## config.mk

```make
export PLATFORM = asap7
export DESIGN_NAME = rst_ctrl_flat
export DESIGN_NICKNAME = d
export VERILOG_FILES = /design/src/rtl/rst_ctrl_if.sv /design/src/rtl/rst_ctrl.sv /design/src/flat_wrapper.sv
export SDC_FILE = /design/constraint.sdc
export NUM_CORES = 1
export LEC_CHECK = 0
export BUFFER_PORTS_ARGS = -buffer_cell BUFx2_ASAP7_75t_R
export CAP_MARGIN = 10
export CORE_UTILIZATION = 40
export CORNER = BC
export DETAILED_ROUTE_END_ITERATION = 10
export HOLD_SLACK_MARGIN = 5.0
export PLACE_DENSITY_LB_ADDON = 0.15
export SYNTH_ARGS = -nofsm -noshare
export SYNTH_HDL_FRONTEND = slang
export SYNTH_SLANG_ARGS = --single-unit
```

## constraint.sdc

```tcl
# times in ps, capacitances in fF
create_clock -name i_clk -period 230 [get_ports i_clk]
set_input_delay 0 -clock i_clk [delete_from_list [all_inputs] [get_ports i_clk]]
set_output_delay 0 -clock i_clk [all_outputs]
set_load 3 [all_outputs]
```

## src/rtl/rst_ctrl_if.sv

```systemverilog
// MMIO bus bundle for the reset controller: select, strobes, word address, data and ready.
interface rst_ctrl_if;
  logic        sel;
  logic        we;
  logic        re;
  logic [1:0]  addr;
  logic [15:0] wdata;
  logic [15:0] rdata;
  logic        rdy;

  modport master (output sel, we, re, addr, wdata, input rdata, rdy);
  modport slave  (input sel, we, re, addr, wdata, output rdata, rdy);
endinterface

```

## src/rtl/rst_ctrl.sv

```systemverilog
// Reset controller: merges power-on, debounced button, watchdog and software reset requests
// into a minimum-length system reset, with sticky cause flags exposed over a small MMIO bus.
module rst_ctrl #(
  parameter int DEB_CYCLES = 16,
  parameter int RST_HOLD   = 16
) (
  input  logic       i_clk,
  input  logic       i_rst,
  input  logic       i_btn_n,
  input  logic       i_wdt_rst_req,
  rst_ctrl_if.slave  bus,
  output logic       o_sys_rst
);

  localparam int          DW        = $clog2(DEB_CYCLES + 1);
  localparam logic [7:0]  HOLD_INIT = 8'(RST_HOLD - 1);
  localparam logic [15:0] KEY_MAGIC = 16'hA5C3;

  typedef enum logic [1:0] {IDLE, ASSERT, WAIT_CLR} state_t;

  state_t          state, state_nxt;
  logic [7:0]      hold_cnt, hold_cnt_nxt;
  logic            btn_s1, btn_s2, btn_deb;
  logic [DW-1:0]   deb_cnt;
  logic [1:0]      ctrl;
  logic [3:0]      cause;
  logic            wr, rd, wr_cause, wr_ctrl, wr_key, sw_req;
  logic            btn_src, wdt_src, src_active;
  logic [3:0]      cause_set, cause_clr;

  always_ff @(posedge i_clk) begin
    if (i_rst) begin
      btn_s1 <= 1'b0;
      btn_s2 <= 1'b0;
    end else begin
      btn_s1 <= i_btn_n;
      btn_s2 <= btn_s1;
    end
  end

  // The counter only runs while the synchronized level disagrees with the debounced state.
  always_ff @(posedge i_clk) begin
    if (i_rst) begin
      btn_deb <= 1'b0;
      deb_cnt <= '0;
    end else if (~btn_s2 == btn_deb) begin
      deb_cnt <= '0;
    end else if (deb_cnt == DW'(DEB_CYCLES - 1)) begin
      btn_deb <= ~btn_s2;
      deb_cnt <= '0;
    end else begin
      deb_cnt <= deb_cnt + 1'b1;
    end
  end

  assign wr         = bus.sel & bus.we;
  assign rd         = bus.sel & bus.re;
  assign wr_cause   = wr & (bus.addr == 2'd0);
  assign wr_ctrl    = wr & (bus.addr == 2'd1);
  assign wr_key     = wr & (bus.addr == 2'd3);
  assign sw_req     = wr_key & (bus.wdata == KEY_MAGIC);
  assign btn_src    = btn_deb & ctrl[1];
  assign wdt_src    = i_wdt_rst_req & ctrl[0];
  assign src_active = btn_src | wdt_src;
  assign cause_set  = {1'b0, sw_req, wdt_src, btn_src};
  assign cause_clr  = wr_cause ? bus.wdata[3:0] : 4'b0000;

  always_ff @(posedge i_clk) begin
    if (i_rst) begin
      ctrl <= 2'b11;
    end else if (wr_ctrl) begin
      ctrl <= bus.wdata[1:0];
    end
  end

  // Set is ORed in after the clear so a simultaneous request keeps its flag.
  always_ff @(posedge i_clk) begin
    if (i_rst) begin
      cause <= 4'b1000;
    end else begin
      cause <= (cause & ~cause_clr) | cause_set;
    end
  end

  always_ff @(posedge i_clk) begin
    if (i_rst) begin
      state    <= ASSERT;
      hold_cnt <= HOLD_INIT;
    end else begin
      state    <= state_nxt;
      hold_cnt <= hold_cnt_nxt;
    end
  end

  always_comb begin
    state_nxt    = state;
    hold_cnt_nxt = hold_cnt;
    case (state)
      IDLE: begin
        if (src_active | sw_req) begin
          state_nxt    = ASSERT;
          hold_cnt_nxt = HOLD_INIT;
        end
      end
      ASSERT: begin
        if (hold_cnt == 8'd0) begin
          state_nxt = src_active ? WAIT_CLR : IDLE;
        end else begin
          hold_cnt_nxt = hold_cnt - 8'd1;
        end
      end
      WAIT_CLR: begin
        if (!src_active) begin
          state_nxt = IDLE;
        end
      end
      default: begin
        state_nxt    = IDLE;
        hold_cnt_nxt = 8'd0;
      end
    endcase
  end

  assign o_sys_rst = i_rst | (state != IDLE);
  assign bus.rdy   = bus.sel;

  always_comb begin
    bus.rdata = 16'h0000;
    if (rd) begin
      case (bus.addr)
        2'd0:    bus.rdata = {12'h000, cause};
        2'd1:    bus.rdata = {14'h0000, ctrl};
        2'd2:    bus.rdata = {8'h00, hold_cnt};
        default: bus.rdata = 16'h0000;
      endcase
    end
  end

endmodule

```

## src/flat_wrapper.sv

```systemverilog
// flat-port wrapper written by rule: the top's interface ports become plain ports
module rst_ctrl_flat 
#(
  parameter int DEB_CYCLES = 16,
  parameter int RST_HOLD   = 16
)
  (i_clk, i_rst, i_btn_n, i_wdt_rst_req, o_sys_rst, bus_sel, bus_we, bus_re, bus_addr, bus_wdata, bus_rdata, bus_rdy);
  rst_ctrl_if bus_i ();
  input  logic i_clk;
  input  logic i_rst;
  input  logic i_btn_n;
  input  logic i_wdt_rst_req;
  output logic o_sys_rst;
  input wire logic [$bits(bus_i.sel)-1:0] bus_sel;
  input wire logic [$bits(bus_i.we)-1:0] bus_we;
  input wire logic [$bits(bus_i.re)-1:0] bus_re;
  input wire logic [$bits(bus_i.addr)-1:0] bus_addr;
  input wire logic [$bits(bus_i.wdata)-1:0] bus_wdata;
  output wire logic [$bits(bus_i.rdata)-1:0] bus_rdata;
  output wire logic [$bits(bus_i.rdy)-1:0] bus_rdy;
  assign bus_i.sel = bus_sel;
  assign bus_i.we = bus_we;
  assign bus_i.re = bus_re;
  assign bus_i.addr = bus_addr;
  assign bus_i.wdata = bus_wdata;
  assign bus_rdata = bus_i.rdata;
  assign bus_rdy = bus_i.rdy;
  rst_ctrl #(.DEB_CYCLES(DEB_CYCLES), .RST_HOLD(RST_HOLD)) u_core (.i_clk(i_clk), .i_rst(i_rst), .i_btn_n(i_btn_n), .i_wdt_rst_req(i_wdt_rst_req), .bus(bus_i), .o_sys_rst(o_sys_rst));
endmodule
```

==> impl_results.html, run 1 <==
<table>
<tr><th>Metric</th><th>Value</th></tr>
<tr><th colspan="2">Worst setup path</th></tr>
<tr><td>Delay of the slowest critical-path stage</td><td>54 ps</td></tr>
<tr><td>Cells traversed along the worst timing path</td><td>AND5x2 -&gt; AND4x2 -&gt; NOR2x2 -&gt; OA211x2 -&gt; OA33x2</td></tr>
<tr><td>Largest fanout on the critical path</td><td>7</td></tr>
<tr><td>Launching element type of the critical path</td><td>register</td></tr>
<tr><td>Critical-path top delay cell</td><td>DFFHQNx1</td></tr>
<tr><td>Crit path capture type</td><td>register</td></tr>
<tr><td>Type of the worst setup path</td><td>reg2reg</td></tr>
<tr><td>Critical Path AT</td><td>240 ps</td></tr>
<tr><td>Required time of the critical path</td><td>269 ps</td></tr>
<tr><th colspan="2">Clock network</th></tr>
<tr><td>Clk sink count</td><td>24</td></tr>
<tr><td>Buffers from clock root to sink, at most</td><td>2</td></tr>
<tr><td>Post-CTS Resized</td><td>0</td></tr>
<tr><td>Clock-pin slew on the worst setup and hold paths</td><td>34 ps</td></tr>
<tr><td>TritonCTS clock tree</td><td>built</td></tr>
<tr><td>Number of setup buffers added after CTS</td><td>0</td></tr>
<tr><td>Clk Latency, worst-skew pair</td><td>38 ps</td></tr>
<tr><td>Cts bufs inserted</td><td>3</td></tr>
<tr><td>H-tree Lvls</td><td>1</td></tr>
<tr><td>Clock root buffer master</td><td>BUFx2</td></tr>
<tr><td>Post-CTS Hold Fix Bufs</td><td>26</td></tr>
<tr><th colspan="2">Power and ir drop</th></tr>
<tr><td>Total net switching power</td><td>0.0857 mW</td></tr>
<tr><td>Switching part of the total power</td><td>0.288</td></tr>
<tr><td>Power density normalized to cell area</td><td>11000 mW/mm2</td></tr>
<tr><td>Total design power</td><td>0.297 mW</td></tr>
<tr><td>Max IR drop VDD</td><td>2.97 mV</td></tr>
<tr><td>Seq pwr share</td><td>0.558</td></tr>
<tr><td>Logic gate share of total power</td><td>0.191</td></tr>
<tr><td>Total leakage power</td><td>17.1 nW</td></tr>
<tr><td>Clock power frac</td><td>0.250</td></tr>
<tr><td>Pint</td><td>0.212 mW</td></tr>
<tr><th colspan="2">Layout</th></tr>
<tr><td>Count of inserted antenna diode cells</td><td>0</td></tr>
<tr><td>NumNets Final</td><td>262</td></tr>
<tr><td>Share of post-route cells with drive strength above 1</td><td>0.441</td></tr>
<tr><td>Area added between synthesis and finish</td><td>26.9%</td></tr>
<tr><th colspan="2">Min path</th></tr>
<tr><td>Hold/Removal Path Class</td><td>in2reg</td></tr>
<tr><th colspan="2">STA</th></tr>
<tr><td>Crit path time final</td><td>201 ps</td></tr>
<tr><td>Number of max-slew violations in the final report</td><td>0</td></tr>
<tr><td>Transition time of the tightest slew-check pin</td><td>58.4 ps</td></tr>
<tr><td>Fmax</td><td>4980 MHz</td></tr>
<tr><td>RSZ-0062 raised after global routing</td><td>no</td></tr>
<tr><td># setup viols final</td><td>0</td></tr>
<tr><td>Maximum clock skew at final layout</td><td>3.82 ps</td></tr>
<tr><td>Final cycle utilization of the critical path</td><td>0.873</td></tr>
<tr><td>Max_slew headroom</td><td>0.818</td></tr>
<tr><td>Final-report hold violation count</td><td>0</td></tr>
<tr><td>Setup TNS Final</td><td>0 ps</td></tr>
<tr><th colspan="2">Synth</th></tr>
<tr><td>Cell area after synthesis</td><td>21.3 um2</td></tr>
<tr><td>Commonest cells post-synth</td><td>24 x DFFHQNx1, 21 x NAND2x1, 16 x AO21x1, 16 x INVx1, 12 x BUFx2</td></tr>
<tr><td>Predominant post-synthesis flop cell</td><td>DFFHQNx1</td></tr>
<tr><td>Leading cell type by number of instances after synthesis</td><td>DFFHQNx1</td></tr>
<tr><td>Dominant cell type by area after synthesis</td><td>DFFHQNx1</td></tr>
<tr><td>Most area-consuming cells after synthesis</td><td>DFFHQNx1 33%, NAND2x1 8.6%, AO21x1 6.6%</td></tr>
<tr><td>Synthesis Warnings</td><td>1</td></tr>
<tr><td>Post-Synthesis Cells</td><td>175</td></tr>
<tr><td>Sequential area share after synthesis</td><td>0.329</td></tr>
<tr><td>Fraction of post-synthesis cell area in the top cell type by area</td><td>0.329</td></tr>
<tr><td>Flip-flop and latch count after synthesis</td><td>24</td></tr>
<tr><td>Per-instance average area after synthesis</td><td>0.122 um2</td></tr>
<tr><td>Share of flip-flops with an asynchronous set or reset after synthesis</td><td>0</td></tr>
<tr><td>Unique masters post-synth</td><td>32</td></tr>
<tr><th colspan="2">Route</th></tr>
<tr><td>Average via count per standard cell</td><td>6.07</td></tr>
<tr><td>Number of nets still failing antenna checks after routing</td><td>0</td></tr>
<tr><td>Vias after detailed routing</td><td>1747</td></tr>
<tr><td>WL per Instance</td><td>1.59 um</td></tr>
<tr><td>M4 WL post-DR</td><td>40 um</td></tr>
<tr><td>First-pass DRT Iterations</td><td>4</td></tr>
<tr><td>M2 WL</td><td>174 um</td></tr>
<tr><td>Remaining DRCs</td><td>0</td></tr>
<tr><td>Top Metal Used</td><td>M5</td></tr>
<tr><td>Total Wirelength</td><td>458 um</td></tr>
<tr><td>Total length of routed M3 wires</td><td>218 um</td></tr>
<tr><td>Initial drt markers</td><td>36</td></tr>
<tr><th colspan="2">Die</th></tr>
<tr><td>I/O pin cnt</td><td>43</td></tr>
<tr><td>Rows</td><td>26</td></tr>
<tr><td>Initial core utilization</td><td>0.419</td></tr>
<tr><td>Die Y</td><td>9.29 um</td></tr>
<tr><td>Die W</td><td>9.29 um</td></tr>
<tr><td>Die Outline Area</td><td>86.3 um2</td></tr>
<tr><td>Core area</td><td>50.8 um2</td></tr>
<tr><th colspan="2">Placed design</th></tr>
<tr><td>Count of buffers from port buffering</td><td>34</td></tr>
<tr><td>Final weighted congestion in routability-driven placement</td><td>0.547</td></tr>
<tr><td>Half-perimeter wire length of the detailed placement result</td><td>342 um</td></tr>
<tr><th colspan="2">Run</th></tr>
<tr><td>Max Cap Viol</td><td>0</td></tr>
<tr><th colspan="2">GRT</th></tr>
<tr><td>Wire length of the first global-routing pass</td><td>760 um</td></tr>
<tr><td>Vias in the first global route</td><td>1735</td></tr>
<tr><td>Overall global routing resource usage</td><td>0.0670</td></tr>
<tr><td>Pin count of the biggest net entering global routing</td><td>16</td></tr>
<tr><td>Grt total ovfl</td><td>0</td></tr>
<tr><th colspan="2">Status</th></tr>
<tr><td>Status</td><td>finished clean</td></tr>
</table>
-- registers in the layout, summed over array words and instances, names as in the netlist --
register	flops
u_core.deb_cnt	5
u_core.btn_s2	1
u_core.ctrl	2
u_core.state	2
u_core.hold_cnt	8
u_core.btn_deb	1
u_core.cause	4
u_core.btn_s1	1
-- layout make-up --
cell class | instances | area (um2)
clock buffer | 3 | 0.219
clock inverter | 1 | 0.0729
fill | 300 | 23.8
inverter | 16 | 0.700
multi-input combinational | 120 | 12.4
sequential | 24 | 7.00
tap | 52 | 1.52
tie | 8 | 0.350
timing repair buffer | 64 | 4.72
-- layer usage --
| layer | GRT usage | up-vias |
|---|---|---|
| M6 | 0 | 0 |
| M3 | 0.134 | 90 |
| M2 | 0.137 | 918 |
| M7 | 0 | - |
| M5 | 0.0240 | 0 |
| M1 | - | 712 |
| M4 | 0.0314 | 27 |
-- power by group through the flow --
stage                     Combinational, mW  Sequential, mW  Clock (mW)
after global placement               0.0485           0.172           0
after detailed placement             0.0488           0.172           0
after floorplan                      0.0338           0.173           0
after CTS                            0.0567           0.166      0.0752
after global routing                 0.0594           0.166      0.0779
final                                0.0569           0.166      0.0743
-- stage by stage --
step	std cells	hold slack, ps	cell area [um2]	setup slack [ps]	utilization
5_1_grt	288	6.22	27.0	25.7	0.532
3_3_place_gp	258	13.9	24.8	27.8	0.489
4_1_cts	288	5.10	27.0	30.3	0.532
6_report	288	5.99	27.0	29.3	0.532
2_1_floorplan	182	2.15	21.6	31.0	-
3_5_place_dp	258	14.0	24.8	25.9	0.489
-- cells by family (layout without fill, tap and decap cells) --
logic type / count (synthesis) / in the layout / share of synthesized area
buf+inv: 30 / 84 / 0.0850
flops: 24 / 24 / 0.329
simple gates: 76 / 76 / 0.343
other cells: 1 / 8 / 0.00206
xor+xnor: 2 / 2 / 0.0151
compound gates: 42 / 42 / 0.226
-- path summary, 6_finish.rpt --
kind                            slack (ps)                from  cells after the start            endpoint
worst min register to register          35       u_core.btn_s1                      1       u_core.btn_s2
worst max-delay path                    29  u_core.hold_cnt[4]                      5  u_core.hold_cnt[1]
worst min-delay path                     6             i_btn_n                      5       u_core.btn_s1
worst max register to register          29  u_core.hold_cnt[4]                      5  u_core.hold_cnt[1]
-- critical path, delay by kind of cell (launching register included) --
kind	cells	cell delay, ps
simple gates	3	91
flops	1	54
compound gates	2	57
-- cell usage in the layout, fill, tap and decap left out, drive strengths merged --
cell type,count
AND4,6
NAND3,1
OR2,6
OAI21,3
AO21,16
AND3,10
OA211,7
AOI211,2
OA21,2
OR3,9
AOI21,5
XNOR2,1
AO31,1
NOR2,11
AND5,1
AND2,8
OR4,3
XOR2,1
AO221,2
OA33,2
TIELO,8
OA22,2
DFFHQN,24
BUF,67
INV,17
NAND2,21
Note: power is estimated with default switching activity, not from simulation.
==> inputs of run 2 (changes only) <==
--- a/config.mk
+++ b/config.mk
@@ -5,11 +5,13 @@
 export SDC_FILE = /design/constraint.sdc
 export NUM_CORES = 1
 export LEC_CHECK = 0
+export ABC_AREA = 1
 export BUFFER_PORTS_ARGS = -buffer_cell BUFx2_ASAP7_75t_R
 export CAP_MARGIN = 10
 export CORE_UTILIZATION = 40
 export CORNER = BC
 export DETAILED_ROUTE_END_ITERATION = 10
+export GPL_TIMING_DRIVEN = 0
 export HOLD_SLACK_MARGIN = 5.0
 export PLACE_DENSITY_LB_ADDON = 0.15
 export SYNTH_ARGS = -nofsm -noshare
==> impl_results.html, run 2 <==
<table>
<tr><th>Metric</th><th>Value</th></tr>
<tr><th colspan="2">Synth</th></tr>
<tr><td>Leading cell type by number of instances after synthesis</td><td>NAND2x1</td></tr>
<tr><td>Predominant post-synthesis flop cell</td><td>DFFHQNx1</td></tr>
<tr><td>Post-Synthesis Cells</td><td>205</td></tr>
<tr><td>Most area-consuming cells after synthesis</td><td>DFFHQNx1 30%, NAND2x1 14%, AOI21x1 8.0%</td></tr>
<tr><td>Sequential area share after synthesis</td><td>0.301</td></tr>
<tr><td>Synthesis Warnings</td><td>1</td></tr>
<tr><td>Cell area after synthesis</td><td>23.3 um2</td></tr>
<tr><td>Fraction of post-synthesis cell area in the top cell type by area</td><td>0.301</td></tr>
<tr><td>Flip-flop and latch count after synthesis</td><td>24</td></tr>
<tr><td>Per-instance average area after synthesis</td><td>0.114 um2</td></tr>
<tr><td>Share of flip-flops with an asynchronous set or reset after synthesis</td><td>0</td></tr>
<tr><td>Commonest cells post-synth</td><td>36 x NAND2x1, 29 x INVx1, 24 x DFFHQNx1</td></tr>
<tr><td>Dominant cell type by area after synthesis</td><td>DFFHQNx1</td></tr>
<tr><td>Unique masters post-synth</td><td>26</td></tr>
<tr><th colspan="2">Run</th></tr>
<tr><td>Max Cap Viol</td><td>0</td></tr>
<tr><th colspan="2">Power and ir drop</th></tr>
<tr><td>Power density normalized to cell area</td><td>10500 mW/mm2</td></tr>
<tr><td>Max IR drop VDD</td><td>3.00 mV</td></tr>
<tr><td>Total leakage power</td><td>18.4 nW</td></tr>
<tr><td>Total design power</td><td>0.312 mW</td></tr>
<tr><th colspan="2">Die</th></tr>
<tr><td>I/O pin cnt</td><td>43</td></tr>
<tr><td>Rows</td><td>27</td></tr>
<tr><td>Die Outline Area</td><td>92.7 um2</td></tr>
<tr><td>Core area</td><td>55.1 um2</td></tr>
<tr><td>Die W</td><td>9.63 um</td></tr>
<tr><td>Initial core utilization</td><td>0.422</td></tr>
<tr><td>Die Y</td><td>9.63 um</td></tr>
<tr><th colspan="2">STA</th></tr>
<tr><td>Final cycle utilization of the critical path</td><td>0.791</td></tr>
<tr><td>Setup TNS Final</td><td>0 ps</td></tr>
<tr><td>Crit path time final</td><td>182 ps</td></tr>
<tr><td>Final-report hold violation count</td><td>0</td></tr>
<tr><td>Number of max-slew violations in the final report</td><td>0</td></tr>
<tr><td>Fmax</td><td>5500 MHz</td></tr>
<tr><td>Maximum clock skew at final layout</td><td>3.70 ps</td></tr>
<tr><td>Hold_ws</td><td>6.87 ps</td></tr>
<tr><td>RSZ-0062 raised after global routing</td><td>no</td></tr>
<tr><td>Transition time of the tightest slew-check pin</td><td>50.6 ps</td></tr>
<tr><td># setup viols final</td><td>0</td></tr>
<tr><td>Max_slew headroom</td><td>0.842</td></tr>
<tr><th colspan="2">GRT</th></tr>
<tr><td>Grt total ovfl</td><td>0</td></tr>
<tr><td>Wire length of the first global-routing pass</td><td>722 um</td></tr>
<tr><td>Overall global routing resource usage</td><td>0.0622</td></tr>
<tr><td>Vias in the first global route</td><td>1769</td></tr>
<tr><td>Pin count of the biggest net entering global routing</td><td>15</td></tr>
<tr><th colspan="2">Route</th></tr>
<tr><td>Vias after detailed routing</td><td>1782</td></tr>
<tr><td>M4 WL post-DR</td><td>30 um</td></tr>
<tr><td>Total length of routed M3 wires</td><td>193 um</td></tr>
<tr><td>M2 WL</td><td>164 um</td></tr>
<tr><td>Average via count per standard cell</td><td>5.42</td></tr>
<tr><td>Total Wirelength</td><td>414 um</td></tr>
<tr><td>Initial drt markers</td><td>18</td></tr>
<tr><td>First-pass DRT Iterations</td><td>2</td></tr>
<tr><td>Remaining DRCs</td><td>0</td></tr>
<tr><td>WL per Instance</td><td>1.26 um</td></tr>
<tr><td>Number of nets still failing antenna checks after routing</td><td>0</td></tr>
<tr><th colspan="2">Placed design</th></tr>
<tr><td>Final weighted congestion in routability-driven placement</td><td>0.505</td></tr>
<tr><td>Count of buffers from port buffering</td><td>32</td></tr>
<tr><td>Number of instances in the placed design</td><td>298</td></tr>
<tr><td>Half-perimeter wire length of the detailed placement result</td><td>343 um</td></tr>
<tr><th colspan="2">Clock network</th></tr>
<tr><td>Clk sink count</td><td>24</td></tr>
<tr><td>H-tree Lvls</td><td>1</td></tr>
<tr><td>Buffers from clock root to sink, at most</td><td>2</td></tr>
<tr><td>Cts bufs inserted</td><td>3</td></tr>
<tr><td>Number of setup buffers added after CTS</td><td>0</td></tr>
<tr><td>Clk Latency, worst-skew pair</td><td>37 ps</td></tr>
<tr><td>Post-CTS Hold Fix Bufs</td><td>26</td></tr>
<tr><td>Clock-pin slew on the worst setup and hold paths</td><td>32 ps</td></tr>
<tr><td>TritonCTS clock tree</td><td>built</td></tr>
<tr><td>Clock root buffer master</td><td>BUFx2</td></tr>
<tr><td>Post-CTS Resized</td><td>0</td></tr>
<tr><th colspan="2">Min path</th></tr>
<tr><td>Hold/Removal Path Class</td><td>in2reg</td></tr>
<tr><th colspan="2">Layout</th></tr>
<tr><td>Area taken by multi-input logic gates</td><td>13.8 um2</td></tr>
<tr><td>NumNets Final</td><td>301</td></tr>
<tr><td>Count of inserted antenna diode cells</td><td>0</td></tr>
<tr><td>Share of post-route cells with drive strength above 1</td><td>0.375</td></tr>
<tr><td>Largest register by flop count</td><td>u_core.hold_cnt</td></tr>
<tr><td>Area added between synthesis and finish</td><td>27.8%</td></tr>
<tr><td>Most frequent standard cell in the layout excluding fill and tap cells</td><td>BUFx2</td></tr>
<tr><td>Biggest registers after layout</td><td>u_core.hold_cnt: 8 flops, u_core.deb_cnt: 5 flops, u_core.cause: 4 flops</td></tr>
<tr><td>Layout Cells excl Fill</td><td>329</td></tr>
<tr><td>Flip-flop count of the largest register, all copies and words added</td><td>8</td></tr>
<tr><td>Most frequent cells in the layout</td><td>73 x BUFx2, 36 x NAND2x1, 29 x INVx1, 24 x DFFHQNx1, 19 x NOR2x1</td></tr>
<tr><td>Area used by sequential logic in the layout</td><td>7.00 um2</td></tr>
<tr><td>FILL cells</td><td>329</td></tr>
<tr><th colspan="2">Worst setup path</th></tr>
<tr><td>Largest fanout on the critical path</td><td>8</td></tr>
<tr><td>Type of the worst setup path</td><td>reg2reg</td></tr>
<tr><td>Required time of the critical path</td><td>259 ps</td></tr>
<tr><td>Crit path capture type</td><td>register</td></tr>
<tr><td>R2R setup slack</td><td>48 ps</td></tr>
<tr><td>Critical Path AT</td><td>210 ps</td></tr>
<tr><td>Launching element type of the critical path</td><td>register</td></tr>
<tr><th colspan="2">Status</th></tr>
<tr><td>Status</td><td>finished clean</td></tr>
</table>
-- run 2: cell types whose count changed after synthesis, moves of 4 or more --
cell     before  now
NAND2x1      21   36
INVx1        16   29
AOI21x1       5   16
NOR2x1       10   19
OA211x2       7    0
OR3x1         6    0
AO21x1       16   11
OR2x2         5    0
AND2x2        8   12
AND4x1        5    1
NAND3x1       1    5
-- run 2: area by class of cell --
class,count,share of cell area
Tie cell,8,0.0118
Clock buffer,3,0.00735
Tap cell,54,0.0529
Sequential cell,24,0.235
Multi-Input combinational cell,136,0.464
Clock inverter,1,0.00245
Timing Repair Buffer,59,0.145
Inverter,32,0.0514
Buffer,12,0.0299
-- run 2: critical path: stages, from the launching register on --
cell and delay, ps:
DFFHQNx1 59, INVx8 9, NOR2x2 16, NAND2x2 11, NOR2x1 10, AOI21x1 10
NAND2x2 24, AOI21x1 10, BUFx2 15, NAND2x1 6
-- run 2: final timing paths --
path	start	endpoint	cells after the start
min reg2reg	u_core.btn_s1	u_core.btn_s2	1
max reg2reg	u_core.hold_cnt[2]	u_core.hold_cnt[0]	9
max	u_core.hold_cnt[2]	u_core.hold_cnt[0]	9
min	bus_sel	u_core.state[0]	5
-- run 2: report_power, final --
| group | total, mW | internal, mW | switching (mW) |
|---|---|---|---|
| registers | 0.168 | 0.162 | 0.00558 |
| clock network | 0.0721 | 0.0205 | 0.0515 |
| logic | 0.0725 | 0.0367 | 0.0359 |
-- run 2: layer usage --
metal / vias up / global-route usage / share of wire
M6: 0 / 0 / 0
M7: - / 0 / 0
M5: 0 / 0.0312 / 0.065
M1: 771 / - / -
M2: 900 / 0.129 / 0.40
M4: 33 / 0.0208 / 0.072
M3: 78 / 0.123 / 0.47
-- run 2: cells by family (layout without fill, tap and decap cells) --
logic type | after synthesis | after routing | synth area share
compound gates | 43 | 43 | 0.203
xor+xnor | 3 | 3 | 0.0207
buf+inv | 44 | 107 | 0.104
flops | 24 | 24 | 0.301
other cells | 1 | 8 | 0.00188
simple gates | 90 | 90 | 0.370
-- run 2: through the flow --
step	area (um2)	utilization	worst slack [ps]
5_1_grt	29.8	0.540	40.7
3_3_place_gp	27.5	0.499	53.1
6_report	29.8	0.540	48.1
4_1_cts	29.7	0.539	49.6
2_1_floorplan	23.6	-	63.7
3_5_place_dp	27.5	0.499	52.9
==> inputs of run 3 (changes only) <==
==> constraint.sdc (replaced) <==
# times in ps, capacitances in fF
create_clock -name i_clk -period 169 [get_ports i_clk]
set_input_delay 0 -clock i_clk [delete_from_list [all_inputs] [get_ports i_clk]]
set_output_delay 0 -clock i_clk [all_outputs]
set_load 3 [all_outputs]
==> impl_results.html, run 3 (synthesis results as in run 2) <==
<table>
<tr><th>Metric</th><th>Value</th></tr>
<tr><th colspan="2">Run</th></tr>
<tr><td>Max Cap Viol</td><td>0</td></tr>
<tr><th colspan="2">Clock network</th></tr>
<tr><td>Clock root buffer master</td><td>BUFx2</td></tr>
<tr><td>TritonCTS clock tree</td><td>built</td></tr>
<tr><td>Clk sink count</td><td>24</td></tr>
<tr><td>H-tree Lvls</td><td>1</td></tr>
<tr><td>Buffers from clock root to sink, at most</td><td>2</td></tr>
<tr><td>Cts bufs inserted</td><td>3</td></tr>
<tr><td>Clk Latency, worst-skew pair</td><td>37 ps</td></tr>
<tr><td>Clock-pin slew on the worst setup and hold paths</td><td>32 ps</td></tr>
<tr><th colspan="2">STA</th></tr>
<tr><td>Maximum clock skew at final layout</td><td>3.36 ps</td></tr>
<tr><td>RSZ-0062 raised after global routing</td><td>yes</td></tr>
<tr><td>Final cycle utilization of the critical path</td><td>0.990</td></tr>
<tr><td>Setup TNS Final</td><td>0 ps</td></tr>
<tr><td>Final-report hold violation count</td><td>0</td></tr>
<tr><td>Hold_ws</td><td>6.83 ps</td></tr>
<tr><td>Number of max-slew violations in the final report</td><td>0</td></tr>
<tr><td>Fmax</td><td>5980 MHz</td></tr>
<tr><td>Transition time of the tightest slew-check pin</td><td>48.1 ps</td></tr>
<tr><td>Max_slew headroom</td><td>0.850</td></tr>
<tr><td># setup viols final</td><td>0</td></tr>
<tr><td>Crit path time final</td><td>167 ps</td></tr>
<tr><th colspan="2">Min path</th></tr>
<tr><td>Hold/Removal Path Class</td><td>in2reg</td></tr>
<tr><td>Hold_sp</td><td>bus_sel</td></tr>
<tr><th colspan="2">Route</th></tr>
<tr><td>WL per Instance</td><td>1.25 um</td></tr>
<tr><td>M4 WL post-DR</td><td>34 um</td></tr>
<tr><td>Total Wirelength</td><td>432 um</td></tr>
<tr><td>Vias after detailed routing</td><td>1865</td></tr>
<tr><td>Number of nets still failing antenna checks after routing</td><td>0</td></tr>
<tr><td>Total length of routed M3 wires</td><td>204 um</td></tr>
<tr><td>First-pass DRT Iterations</td><td>2</td></tr>
<tr><td>M2 WL</td><td>167 um</td></tr>
<tr><td>Initial drt markers</td><td>16</td></tr>
<tr><td>Average via count per standard cell</td><td>5.39</td></tr>
<tr><td>Remaining DRCs</td><td>0</td></tr>
<tr><th colspan="2">GRT</th></tr>
<tr><td>Overall global routing resource usage</td><td>0.0635</td></tr>
<tr><td>Vias in the first global route</td><td>1809</td></tr>
<tr><td>Pin count of the biggest net entering global routing</td><td>15</td></tr>
<tr><td>Grt total ovfl</td><td>0</td></tr>
<tr><td>Wire length of the first global-routing pass</td><td>738 um</td></tr>
<tr><th colspan="2">Die</th></tr>
<tr><td>Die Y</td><td>9.63 um</td></tr>
<tr><td>Rows</td><td>27</td></tr>
<tr><td>I/O pin cnt</td><td>43</td></tr>
<tr><td>Die Outline Area</td><td>92.7 um2</td></tr>
<tr><td>Core area</td><td>55.1 um2</td></tr>
<tr><td>Initial core utilization</td><td>0.422</td></tr>
<tr><td>Die W</td><td>9.63 um</td></tr>
<tr><th colspan="2">Status</th></tr>
<tr><td>Status</td><td>finished clean</td></tr>
<tr><th colspan="2">Layout</th></tr>
<tr><td>Share of post-route cells with drive strength above 1</td><td>0.438</td></tr>
<tr><td>Layout Cell Area excl Fill</td><td>31.5 um2</td></tr>
<tr><td>Most frequent standard cell in the layout excluding fill and tap cells</td><td>BUFx2</td></tr>
<tr><td>NumNets Final</td><td>318</td></tr>
<tr><td>Largest register by flop count</td><td>u_core.hold_cnt</td></tr>
<tr><td>Biggest registers after layout</td><td>u_core.hold_cnt: 8 flops, u_core.deb_cnt: 5 flops, u_core.cause: 4 flops</td></tr>
<tr><td>Flip-flop count of the largest register, all copies and words added</td><td>8</td></tr>
<tr><td>Area added between synthesis and finish</td><td>35.4%</td></tr>
<tr><td>Count of inserted antenna diode cells</td><td>0</td></tr>
<tr><td>Most frequent cells in the layout</td><td>72 x BUFx2, 35 x NAND2x1, 24 x INVx1, 22 x DFFHQNx1, 19 x NOR2x1</td></tr>
<tr><th colspan="2">Worst setup path</th></tr>
<tr><td>Critical Path AT</td><td>167 ps</td></tr>
<tr><td>Required time of the critical path</td><td>169 ps</td></tr>
<tr><td>Crit path capture type</td><td>primary output</td></tr>
<tr><td>Type of the worst setup path</td><td>reg2out</td></tr>
<tr><td>Worst setup path startpoint</td><td>u_core.ctrl[1]</td></tr>
<tr><td>Start of the worst register-to-register path</td><td>u_core.hold_cnt[1]</td></tr>
<tr><td>Launching element type of the critical path</td><td>register</td></tr>
<tr><td>Largest fanout on the critical path</td><td>2</td></tr>
<tr><th colspan="2">Power and ir drop</th></tr>
<tr><td>Max IR drop VDD</td><td>4.14 mV</td></tr>
<tr><td>Total leakage power</td><td>20.8 nW</td></tr>
<tr><td>Total design power</td><td>0.436 mW</td></tr>
<tr><td>Power density normalized to cell area</td><td>13800 mW/mm2</td></tr>
<tr><th colspan="2">Placed design</th></tr>
<tr><td>Cell area after placement</td><td>27.5 um2</td></tr>
<tr><td>Final weighted congestion in routability-driven placement</td><td>0.505</td></tr>
<tr><td>Half-perimeter wire length of the detailed placement result</td><td>343 um</td></tr>
<tr><td>Count of buffers from port buffering</td><td>32</td></tr>
</table>
run 3: cell types whose count changed in the layout (fill, tap and decap cells not counted), moves of 2 or more:
cell / before / now
BUFx3: 1 / 18
DFFHQNx1: 24 / 22
DFFHQNx2: 0 / 2
INVx1: 29 / 24
INVx2: 2 / 7
run 3: area by class of cell:
type                            instances  area (um2)
Buffer                                 12       0.889
Clock buffer                            3       0.219
Clock inverter                          1      0.0729
Fill cell                             325        23.6
Inverter                               32        1.60
Multi-Input combinational cell        136        13.9
Sequential cell                        24        7.03
Tap cell                               54        1.57
Tie cell                                8       0.350
Timing Repair Buffer                   76        5.86
run 3: power by group:
part           leakage (nW)  switching, mW  internal [mW]
logic                  16.9         0.0519         0.0570
clock network         0.179         0.0706         0.0279
registers              3.70        0.00702          0.221
total                  20.8          0.129          0.306
run 3: worst paths after layout:
kind,to,slack [ps],cells after the start
min,u_core.state[0],7,5
max,bus_rdata[1],2,6
min reg2reg,u_core.btn_s2,36,1
max reg2reg,u_core.state[1],3,7
run 3: per-layer routing:
metal | GRT usage | part of all wire
M7 | 0 | 0
M4 | 0.0208 | 0.079
M5 | 0.0312 | 0.060
M2 | 0.132 | 0.39
M3 | 0.126 | 0.47
M6 | 0 | 0
run 3: worst max-delay path, cell delays in order, from the launching register on:
cell and delay, ps:
DFFHQNx1 46, INVx2 10, BUFx3 14, AND3x1 10, AO221x1 21, AND2x2 16, BUFx6f 13
run 3: repair_timing:
| action | CTS | global route |
|---|---|---|
| endpoints found under the setup margin | 8 | 9 |
| hold buffers | 25 | 2 |
| resized for setup | 3 | 8 |
| hold endpoints to repair | 18 | 2 |
| pin swaps | 9 | 17 |
| setup buffers | 9 | 8 |
run 3: per-stage QoR:
step	std cells	utilization	setup WS, ps
6_report	346	0.572	1.75
5_1_grt	346	0.572	-6.48
2_1_floorplan	212	-	2.72
3_5_place_dp	298	0.499	-8.05
3_3_place_gp	298	0.499	-7.87
4_1_cts	336	0.553	-0.434
